$ cat src/rtl/mux_lane_pipe.sv
// Two-stage lane multiplexer: S1 captures inputs, S2 holds the selected
// lane data and the count of zeroed lanes, with valid/ready flow control.
module mux_lane_pipe #(
   parameter int DATA_WIDTH = 8,
   parameter int NUM_IN     = 16,
   parameter int NUM_LANE   = 4,
   parameter int SEL_WIDTH  = $clog2(NUM_IN + 1)
) (
   input  logic                           clk,
   input  logic                           reset,
   input  logic                           in_valid,
   output logic                           in_ready,
   input  logic [NUM_IN*DATA_WIDTH-1:0]   in_vec,
   input  logic [NUM_LANE*SEL_WIDTH-1:0]  in_sel,
   output logic                           out_valid,
   input  logic                           out_ready,
   output logic [NUM_LANE*DATA_WIDTH-1:0] out_data,
   output logic [$clog2(NUM_LANE+1)-1:0]  out_zero_cnt,
   output logic                           sel_err
);

   localparam int CNT_WIDTH = $clog2(NUM_LANE + 1);

   logic                           s1_valid;
   logic [NUM_IN*DATA_WIDTH-1:0]   s1_vec;
   logic [NUM_LANE*SEL_WIDTH-1:0]  s1_sel;
   logic                           s2_load;
   logic                           accept;
   logic                           bad_sel;
   logic [NUM_LANE*DATA_WIDTH-1:0] nxt_data;
   logic [CNT_WIDTH-1:0]           nxt_cnt;

   // S1 drains into S2 whenever S2 is empty or being emptied
   assign s2_load  = s1_valid && (!out_valid || out_ready);
   assign in_ready = !reset && (!s1_valid || s2_load);
   assign accept   = in_valid && in_ready;

   // flag any incoming lane select beyond the legal zero code
   always_comb begin
      bad_sel = 1'b0;
      for (int l = 0; l < NUM_LANE; l++) begin
         if (in_sel[l*SEL_WIDTH +: SEL_WIDTH] > SEL_WIDTH'(NUM_IN))
            bad_sel = 1'b1;
      end
   end

   // per-lane decode of the S1 select; unmatched selects leave the lane zero
   always_comb begin
      nxt_data = '0;
      nxt_cnt  = '0;
      for (int l = 0; l < NUM_LANE; l++) begin
         for (int i = 0; i < NUM_IN; i++) begin
            if (s1_sel[l*SEL_WIDTH +: SEL_WIDTH] == SEL_WIDTH'(i))
               nxt_data[l*DATA_WIDTH +: DATA_WIDTH] =
                  s1_vec[i*DATA_WIDTH +: DATA_WIDTH];
         end
         if (s1_sel[l*SEL_WIDTH +: SEL_WIDTH] >= SEL_WIDTH'(NUM_IN))
            nxt_cnt = nxt_cnt + CNT_WIDTH'(1);
      end
   end

   // S1: capture accepted beats, empty when the held beat moves on
   always_ff @(posedge clk) begin
      if (reset) begin
         s1_valid <= 1'b0;
      end else if (accept) begin
         s1_valid <= 1'b1;
      end else if (s2_load) begin
         s1_valid <= 1'b0;
      end
   end

   // S1 payload only changes on acceptance
   always_ff @(posedge clk) begin
      if (accept) begin
         s1_vec <= in_vec;
         s1_sel <= in_sel;
      end
   end

   // S2: output register, held stable while stalled
   always_ff @(posedge clk) begin
      if (reset) begin
         out_valid    <= 1'b0;
         out_data     <= '0;
         out_zero_cnt <= '0;
      end else if (s2_load) begin
         out_valid    <= 1'b1;
         out_data     <= nxt_data;
         out_zero_cnt <= nxt_cnt;
      end else if (out_ready) begin
         out_valid    <= 1'b0;
      end
   end

   // sticky illegal-select flag, cleared only by reset
   always_ff @(posedge clk) begin
      if (reset) begin
         sel_err <= 1'b0;
      end else if (accept && bad_sel) begin
         sel_err <= 1'b1;
      end
   end

endmodule

$ cat config.mk
export PLATFORM = ihp-sg13g2
export DESIGN_NAME = mux_lane_pipe
export DESIGN_NICKNAME = d
export VERILOG_FILES = /design/src/rtl/mux_lane_pipe.sv
export SDC_FILE = /design/constraint.sdc
export NUM_CORES = 1
export LEC_CHECK = 0
export ABC_AREA = 1
export BUFFER_PORTS_ARGS = -buffer_cell sg13g2_buf_2
export CAP_MARGIN = 10
export CORE_MARGIN = 20
export CORE_UTILIZATION = 60
export CTS_CLUSTER_DIAMETER = 80
export DETAILED_ROUTE_END_ITERATION = 10
export GPL_ROUTABILITY_DRIVEN = 0
export PLACE_DENSITY = 0.86
export SYNTH_ARGS = -nofsm -noshare
export SYNTH_HDL_FRONTEND = slang
export SYNTH_SLANG_ARGS = --single-unit
export TNS_END_PERCENT = 1
$ cat constraint.sdc
create_clock -name clk -period 1.2 [get_ports clk]
set_input_delay 0.24 -clock clk [delete_from_list [all_inputs] [get_ports clk]]
set_output_delay 0.24 -clock clk [all_outputs]
set_load 0.01 [all_outputs]
==> flow_metrics.py, run 1 <==
metrics = {
    "setup_path": {
        "worst_path_largest_cell_delay_ns": 0.19,
        "r2r_slack_ns": -0.03,
        "critPathTopFamily": "simple AND/OR/NAND/NOR gates",
        "crit_type": "register to output pin",
        "crit_chain": "nand3_1 > and2_2 > buf_1 > buf_2",
        "reg2reg_depth": 10,
        "worst_setup_path_end_kind": "output pin",
        "startpoint_type": "register",
        "slowest_stage": "dfrbpq_2",
        "cp_max_fo": 2,
        "r2r-start": "s1_sel[0]",
        "crit_required_ns": 0.96,
        "timing.rr.end": "out_data[4]",
        "crit_cells": 4,
        "cp_data_arrival_time_ns": 1.01,
        "critical_path_buf_inv_count": 2,
    },
    "global_routing": {
        "grt_max_degree": 17,
        "first_global_vias": 14200,
        "overflow": 0,
        "grt_first_pass_wirelength_um": 109000,
        "grt_use_total_pct": 16.1,
        "grt_antenna_before_repair": 0,
    },
    "yosys": {
        "yosysTopAreaCell": "dfrbpq_1",
        "synth_area_um2": 25400,
        "synth.top_cells.by_area": "dfrbpq_1 36%, nand3_1 12%, nand2_1 11%, mux2_1 6.3%, buf_8 6.1%",
        "synth_top_area_share_pct": 35.8,
        "yosysWarningCount": 1,
        "synth.distinct_cells": 27,
        "synthCells": 1880,
        "synth.avg_cell_area_um2": 13.5,
        "ys_ff_latch": 186,
        "synth_seq_area_share_pct": 35.8,
    },
    "die": {
        "die-area_um2": 60500,
        "num_io_pins": 190,
        "tapCellCount": 0,
        "fp.dieW_um": 246,
        "initial_core_util_pct": 61.8,
        "dieHeight_um": 246,
        "rows": 53,
        "core_um2": 41200,
    },
    "sta": {
        "slew_violations": 0,
        "setup_viol": 12,
        "worst_pin_slew_ns": 0.280,
        "hold_viol": 0,
        "period_needed_ns": 1.25,
        "fin_crit_sh_pct": 104,
        "slew_headroom_pct": 88.8,
        "setup-tns-final_ns": -0.202,
        "rsz0062_at_grt": "yes",
        "fanout_violations": 1,
        "fmax_ghz": 0.800,
        "clock_skew_ns": 0.0145,
        "setup_slack_ns": -0.0500,
    },
    "power_and_ir_drop": {
        "p_leak_nw": 922,
        "finalPower_w": 0.0194,
        "pwr_density_cell_nw_per_um2": 640,
        "ir_drop_uv": 24200,
    },
    "clocking": {
        "cts_made_buffers": 49,
        "path_clk_slew_ns": 0.03,
        "numClockSinks": 186,
        "cts_hold_buf": 0,
        "cts_tree": "built",
        "clock_latency_ns": 0.39,
        "cts_root_buffer": "buf_8",
        "h-tree-depth": 5,
        "cts_buffer_depth": 3,
    },
    "detailed_routing": {
        "via_per_inst": 6.36,
        "vias": 14900,
        "drc_errors": 0,
        "first_iter_violations": 1793,
        "post_drt_wl_per_cell_um": 32.6,
        "antenna_left": 0,
        "drt_wl_total_um": 76700,
        "dr.pass1.iters": 5,
    },
    "finish": {
        "n_antenna_cell": 0,
        "syn_to_final_growth_pct": 19.0,
        "finalNonFillerCells": 2350,
        "final_nets": 2498,
        "drive_gt1_share_pct": 23.6,
        "utilization_pct": 73.5,
        "nFillCells": 1848,
        "stdcell_area_um2": 30300,
    },
    "min_path": {
        "worstHoldStart": "in_vec[70]",
        "holdPathEnd": "s1_vec[70]",
        "hold_depth": 3,
        "hold_class": "input pin to register",
    },
    "place": {
        "place_area_um2": 28300,
        "io_buffers": 189,
        "place_inst": 2284,
        "dp_hpwl_um": 61300,
    },
    "run_status": {
        "status": "finished, violations left",
        "violations": "max-fanout violations, negative setup slack",
    },
    "run": {
        "cap_viol_max_count": 0,
    },
}
[cells in the final DEF (no fill, tap or decap), drive strengths merged]
cell      n
nand3   329
o21ai    33
dfrbpq  186
xnor2     4
a21oi    98
nor2    232
and2      1
tiehi   186
nand2   399
mux2     88
nor2b   113
buf     502
nor4      1
inv     124
nor3     53
nand4     1
[what timing repair did]
action	in CTS	in global routing
pin swaps	3	12
setup buffers	3	8
gates cloned	0	0
resized for setup	19	60
setup endpoints to repair	34	85
[state kept, by name, indices dropped and copies added, names as in the netlist]
name          flops
out_data         32
out_valid         1
out_zero_cnt      3
s1_sel           20
s1_valid          1
s1_vec          128
sel_err           1
[where the power goes]
| part | total, W | internal, W | switching (W) |
|---|---|---|---|
| Clock | 0.00599 | 0.00397 | 0.00202 |
| Sequential | 0.0102 | 0.00920 | 0.00102 |
| Combinational | 0.00318 | 0.00144 | 0.00173 |
[layout make-up]
type,instances,area (um2),area share (%)
clock buffers,49,1500,4.97
inverters,118,737,2.43
repair buffers,453,5000,16.5
flip-flops and latches,186,9150,30.2
tie cells,186,1350,4.46
clock inverters,6,32.7,0.108
multi-input cells,1352,12500,41.3
[cell usage after synthesis]
cell type,number
a21oi_1,98
and2_1,1
buf_1,80
buf_16,3
buf_2,24
buf_4,50
buf_8,66
dfrbpq_1,186
inv_1,96
inv_2,13
inv_4,7
inv_8,2
mux2_1,88
nand2_1,380
nand2_2,19
nand3_1,329
nand4_1,1
nor2_1,203
nor2_2,29
nor2b_1,69
nor2b_2,44
nor3_1,41
nor3_2,12
nor4_1,1
o21ai_1,33
tiehi,1
xnor2_1,4
[per-layer routing]
metal | global-route usage [%] | wire length [um]
Metal4 | 3.63 | 13000
Metal2 | 37.7 | 31200
Metal3 | 24.2 | 30700
Metal5 | 0.642 | 1860
[tightest hold or removal path: cells and delay by family]
| kind | cells | cell delay [ns] |
|---|---|---|
| buffers and inverters | 1 | 0.06 |
| and+or+nand+nor | 1 | 0.05 |
| AOI/OAI and AO/OA | 1 | 0.03 |
[worst max path at each step]
stage,start,end
floorplan,reset,s1_vec[17]
global placement,out_ready,out_data[9]
detailed placement,out_ready,s1_vec[69]
CTS,out_valid,in_ready
global route,out_valid,in_ready
finish,out_valid,in_ready
[kinds of logic after synthesis]
logic type	synth area share, %
AND/OR/NAND/NOR	37.4
other	0.0285
XOR/XNOR	0.228
AO/OA/AOI/OAI	4.67
flip-flops	35.8
multiplexers	6.28
buffers and inverters	15.5
[metrics by stage]
| stage | setup WS [ns] | hold slack (ns) |
|---|---|---|
| after floorplan | 0.132 | 0.300 |
| after global placement | -0.0288 | 0.293 |
| after detailed placement | -0.237 | 0.303 |
| after CTS | -0.0230 | 0.0119 |
| after global routing | -0.101 | 0.0150 |
| final | -0.0500 | 0.0426 |
Note: power is estimated with default switching activity, not from simulation.
==> run 2, diff against run 1 <==
Clock period 1.2 ns to 1.32 ns, I/O delays scaled along.
==> run 2 against run 1 <==
Net effect: the flow finishes with violations (max-fanout violations); critical path type is now register to register; highest routed layer unchanged; largest power group unchanged; count of clock-buffer cells in the layout is the same; sequential power is 9% lower; via count shrank 2.1%; total power decreased by 11%; global-route usage down 0.35 points; utilization down 2.7 points; die area did not move.
==> flow_metrics.py, run 2 (synthesis results as in run 1) <==
metrics = {
    "sta": {
        "worst_pin_slew_ns": 0.342,
        "holdWs_ns": 0.0646,
        "clock_skew_ns": 0.0134,
        "fanout_violations": 1,
        "setup_viol": 0,
        "slew_headroom_pct": 86.3,
        "setup-tns-final_ns": 0,
        "hold_viol": 0,
        "fin_crit_sh_pct": 100,
        "rsz0062_at_grt": "yes",
        "period_needed_ns": 1.32,
        "fmax_ghz": 0.758,
        "slew_violations": 0,
    },
    "finish": {
        "largest_register": "s1_vec",
        "stdcell_area_um2": 29200,
        "largest_register_ffs": 128,
        "reg.largest.list": "s1_vec: 128 flops, out_data: 32 flops, s1_sel: 20 flops",
        "mostFrequentLayoutCells": "380 x nand2_1, 329 x nand3_1, 235 x buf_2",
        "final_common_cell": "nand2_1",
        "drive_gt1_share_pct": 20.2,
        "final_nets": 2463,
        "finalNonFillerCells": 2315,
        "n_antenna_cell": 0,
        "syn_to_final_growth_pct": 14.7,
    },
    "setup_path": {
        "crit_required_ns": 1.58,
        "crit_type": "register to register",
        "startpoint_type": "register",
        "r2r-start": "s1_sel[7]",
        "cp_max_fo": 8,
        "cp_data_arrival_time_ns": 1.58,
        "worst_setup_path_end_kind": "register",
        "reg2reg_depth": 9,
        "cp-startpoint": "s1_sel[7]",
    },
    "power_and_ir_drop": {
        "p_leak_nw": 944,
        "intPower_w": 0.0131,
        "net-switching-power_w": 0.00424,
        "pwr_density_cell_nw_per_um2": 594,
        "pwr-share-seq_pct": 53.5,
        "pwr-share-comb_pct": 15.0,
        "clock_power_share_pct": 31.5,
        "finalPower_w": 0.0173,
        "ir_drop_uv": 36300,
        "swShare_pct": 24.5,
    },
    "detailed_routing": {
        "vias": 14600,
        "post_drt_wl_per_cell_um": 32.0,
        "drc_errors": 0,
        "drt_wl_total_um": 74000,
        "via_per_inst": 6.32,
        "antenna_left": 0,
        "first_iter_violations": 1463,
        "dr.pass1.iters": 5,
    },
    "min_path": {
        "hold_class": "input pin to register",
        "hold_depth": 3,
        "worstHoldStart": "in_vec[120]",
    },
    "die": {
        "die-area_um2": 60500,
        "num_io_pins": 190,
        "fp.dieW_um": 246,
        "rows": 53,
        "initial_core_util_pct": 61.8,
        "core_um2": 41200,
        "dieHeight_um": 246,
        "tapCellCount": 0,
    },
    "global_routing": {
        "grt_first_pass_wirelength_um": 107000,
        "overflow": 0,
        "grt_antenna_before_repair": 0,
        "first_global_vias": 14100,
        "grt_use_total_pct": 15.8,
        "grt_max_degree": 17,
    },
    "place": {
        "place_inst": 2254,
        "dp_hpwl_um": 60100,
        "io_buffers": 189,
        "place_area_um2": 27400,
    },
    "clocking": {
        "path_clk_slew_ns": 0.03,
        "cts_root_buffer": "buf_8",
        "clock_latency_ns": 0.38,
        "cts_buffer_depth": 3,
        "cts_made_buffers": 49,
        "cts_tree": "built",
        "numClockSinks": 186,
        "h-tree-depth": 5,
    },
    "run_status": {
        "violations": "max-fanout violations",
        "status": "finished, violations left",
    },
    "run": {
        "cap_viol_max_count": 0,
    },
}
run 2: cell types whose count changed in the layout (fill, tap and decap cells not counted), sizes merged:
cell  before  now
buf      502  467
run 2: cell type report:
class / count / area [um2]
Multi-Input combinational cell: 1352 / 12400
Fill cell: 1988 / 12000
Sequential cell: 186 / 9130
Timing Repair Buffer: 418 / 4030
Clock buffer: 49 / 1500
Tie cell: 186 / 1350
Inverter: 118 / 729
Clock inverter: 6 / 32.7
run 2: path summary, 6_finish.rpt:
path,endpoint,slack (ns)
worst max-delay path,out_data[11],0.0003
worst min-delay path,s1_vec[120],0.06
worst max register to register,out_data[11],0.0003
worst min register to register,s1_sel[1],0.33
run 2: power by group through the flow:
stage / Combinational, W / Sequential [W] / Clock, W
5_1_grt: 0.00277 / 0.00931 / 0.00570
3_3_place_gp: 0.00236 / 0.00926 / 0
2_1_floorplan: 0.00231 / 0.00853 / 0
3_5_place_dp: 0.00242 / 0.00927 / 0
4_1_cts: 0.00246 / 0.00922 / 0.00545
6_report: 0.00260 / 0.00927 / 0.00545
run 2: timing repair:
item / CTS / global route
gates resized for setup: 0 / 27
endpoints found under the setup margin: 4 / 32
setup buffers: 3 / 3
pin swaps: 1 / 10
hold buffers: 0 / 0
run 2: worst max-delay path, cell delays in order, from the launching register on:
cell and delay [ns]:
dfrbpq_1 0.23, inv_2 0.06, nor2_2 0.22, inv_2 0.09, nor2_2 0.21, nand2_1 0.14, nand2_1 0.08, nor3_1 0.04
nor2b_1 0.08, nor2b_2 0.04
run 2: per-layer routing:
layer   track usage, %  up-vias  routed length [um]
Metal1               -     6827                   -
Metal3            24.2     1269               30800
Metal5           0.307        -                1060
Metal4            3.21      130               11700
Metal2            37.0     6409               30600
run 2: stage by stage:
stage / utilization (%) / setup slack (ns)
4_1_cts: 70.5 / 0.00449
3_5_place_dp: 66.7 / -0.0690
2_1_floorplan: - / 0.228
6_report: 70.9 / 0.000284
5_1_grt: 70.9 / -0.0453
3_3_place_gp: 66.7 / 0.0305
==> run 3, diff against run 2 <==
Settings changed: MAX_ROUTING_LAYER set to Metal4.
==> run 3 against run 2 <==
Net effect: the run ends with max-fanout violations, negative setup slack unresolved; routed wire length is 0.23% higher; critical path depth unchanged; sequential share of layout area is essentially flat; combinational power is essentially flat; final cell count stayed put; utilization hardly changed; clock power is essentially flat; sequential cell count is the same; clock skew is essentially flat; first-iteration DRC count grew 8.3%; worst hold slack hardly changed; critical endpoint unchanged.
==> flow_metrics.py, run 3 (synthesis results as in run 1) <==
metrics = {
    "run_status": {
        "status": "finished, violations left",
        "violations": "max-fanout violations, negative setup slack",
    },
    "global_routing": {
        "grt_first_pass_wirelength_um": 107000,
        "overflow": 0,
        "grt_use_total_pct": 21.8,
        "grt_antenna_before_repair": 0,
        "first_global_vias": 14100,
        "grt_max_degree": 17,
    },
    "setup_path": {
        "worst_path_largest_cell_delay_ns": 0.23,
        "critPathTopFamily": "simple AND/OR/NAND/NOR gates",
        "cp_max_fo": 8,
        "crit_required_ns": 1.58,
        "worst_setup_path_end_kind": "register",
        "r2r_slack_ns": -0.006,
        "slowest_stage": "dfrbpq_1",
        "crit_type": "register to register",
        "critical_path_buf_inv_count": 2,
        "startpoint_type": "register",
        "cp_data_arrival_time_ns": 1.58,
        "crit_chain": "inv_2 > nor2_2 > inv_2 > nor2_2 > nand2_1 > nand2_1 > nor3_1 > nor2b_1 > nor2b_2",
    },
    "sta": {
        "slew_headroom_pct": 86.0,
        "slew_violations": 0,
        "period_needed_ns": 1.33,
        "setup-tns-final_ns": -0.00579,
        "fin_crit_sh_pct": 100,
        "fanout_violations": 1,
        "setup_viol": 1,
        "setup_slack_ns": -0.00579,
        "fmax_ghz": 0.754,
        "hold_viol": 0,
        "clock_skew_ns": 0.0132,
        "worst_pin_slew_ns": 0.352,
        "rsz0062_at_grt": "yes",
    },
    "die": {
        "initial_core_util_pct": 61.8,
        "core_um2": 41200,
        "fp.dieW_um": 246,
        "die-area_um2": 60500,
        "rows": 53,
        "tapCellCount": 0,
        "dieHeight_um": 246,
        "num_io_pins": 190,
    },
    "finish": {
        "syn_to_final_growth_pct": 14.7,
        "nFillCells": 1989,
        "n_antenna_cell": 0,
        "finalNonFillerCells": 2315,
        "mostFrequentLayoutCells": "380 x nand2_1, 329 x nand3_1, 235 x buf_2",
        "stdcell_area_um2": 29200,
        "drive_gt1_share_pct": 20.2,
        "largest_register_ffs": 128,
        "largest_register": "s1_vec",
        "reg.largest.list": "s1_vec: 128 flops, out_data: 32 flops, s1_sel: 20 flops",
        "final_common_cell": "nand2_1",
        "final_nets": 2463,
    },
    "power_and_ir_drop": {
        "pwr_density_cell_nw_per_um2": 595,
        "ir_drop_uv": 36300,
        "p_leak_nw": 944,
        "finalPower_w": 0.0173,
    },
    "run": {
        "cap_viol_max_count": 0,
    },
    "clocking": {
        "cts_tree": "built",
        "cts_made_buffers": 49,
        "path_clk_slew_ns": 0.03,
        "cts_hold_buf": 0,
        "cts_buffer_depth": 3,
        "numClockSinks": 186,
        "clock_latency_ns": 0.39,
        "cts_root_buffer": "buf_8",
        "h-tree-depth": 5,
    },
    "detailed_routing": {
        "drc_errors": 0,
        "via_per_inst": 6.33,
        "wl_metal4_um": 11600,
        "wl_metal3_um": 31700,
        "dr.pass1.iters": 8,
        "drt_wl_total_um": 74200,
        "antenna_left": 0,
        "first_iter_violations": 1584,
        "wl_metal2_um": 30900,
        "post_drt_wl_per_cell_um": 32.1,
        "vias": 14700,
    },
    "place": {
        "place_area_um2": 27400,
        "post-place-ws_ns": -0.0690,
        "dp_hpwl_um": 60100,
        "io_buffers": 189,
        "place_inst": 2254,
    },
    "min_path": {
        "hold_class": "input pin to register",
    },
}
-- run 3: cell count changes in the layout (fill, tap and decap cells not counted) --
cell / delta
nor2b_1: +2
nor2b_2: -2
dfrbpq_1: -1
dfrbpq_2: +1
-- run 3: final timing paths --
| kind | cells past startpoint | endpoint | startpoint |
|---|---|---|---|
| max reg2reg | 9 | out_data[11] | s1_sel[7] |
| min reg2reg | 2 | s1_sel[1] | s1_sel[1] |
| min | 3 | s1_vec[120] | in_vec[120] |
| max | 9 | out_data[11] | s1_sel[7] |
-- run 3: report_power, final --
| group | switching, W | internal [W] |
|---|---|---|
| logic | 0.00149 | 0.00112 |
| registers | 0.000937 | 0.00835 |
| clock network | 0.00184 | 0.00361 |
-- run 3: per-layer routing --
| metal | share of wire (%) | vias to the layer above | track usage [%] |
|---|---|---|---|
| Metal1 | - | 6821 | - |
| Metal2 | 42 | 6445 | 37.2 |
| Metal3 | 43 | 1388 | 24.4 |
| Metal4 | 16 | 0 | 3.03 |
| Metal5 | 0 | - | - |
-- run 3: area by class of cell --
cell class	instances	area, um2	share of cell area [%]
tie cells	186	1350	4.63
inverters	118	729	2.50
flip-flops and latches	186	9130	31.3
clock buffers	49	1500	5.16
multi-input cells	1352	12400	42.5
repair buffers	418	4030	13.8
clock inverters	6	32.7	0.112
-- run 3: metrics by stage --
step	util [%]	hold slack (ns)
4_1_cts	70.5	0.0411
5_1_grt	70.8	0.0395
2_1_floorplan	-	0.300
3_5_place_dp	66.7	0.312
3_3_place_gp	66.7	0.304
6_report	70.8	0.0650
-- run 3: worst min-delay path, cell delays in order --
cell and delay [ns]:
buf_2 0.06, nor2_1 0.06, a21oi_1 0.03
-- run 3: timing repair --
item | in CTS | in global routing
setup buffers | 3 | 3
gates resized for setup | 0 | 26
pin swaps | 1 | 9
setup endpoints to repair | 4 | 31
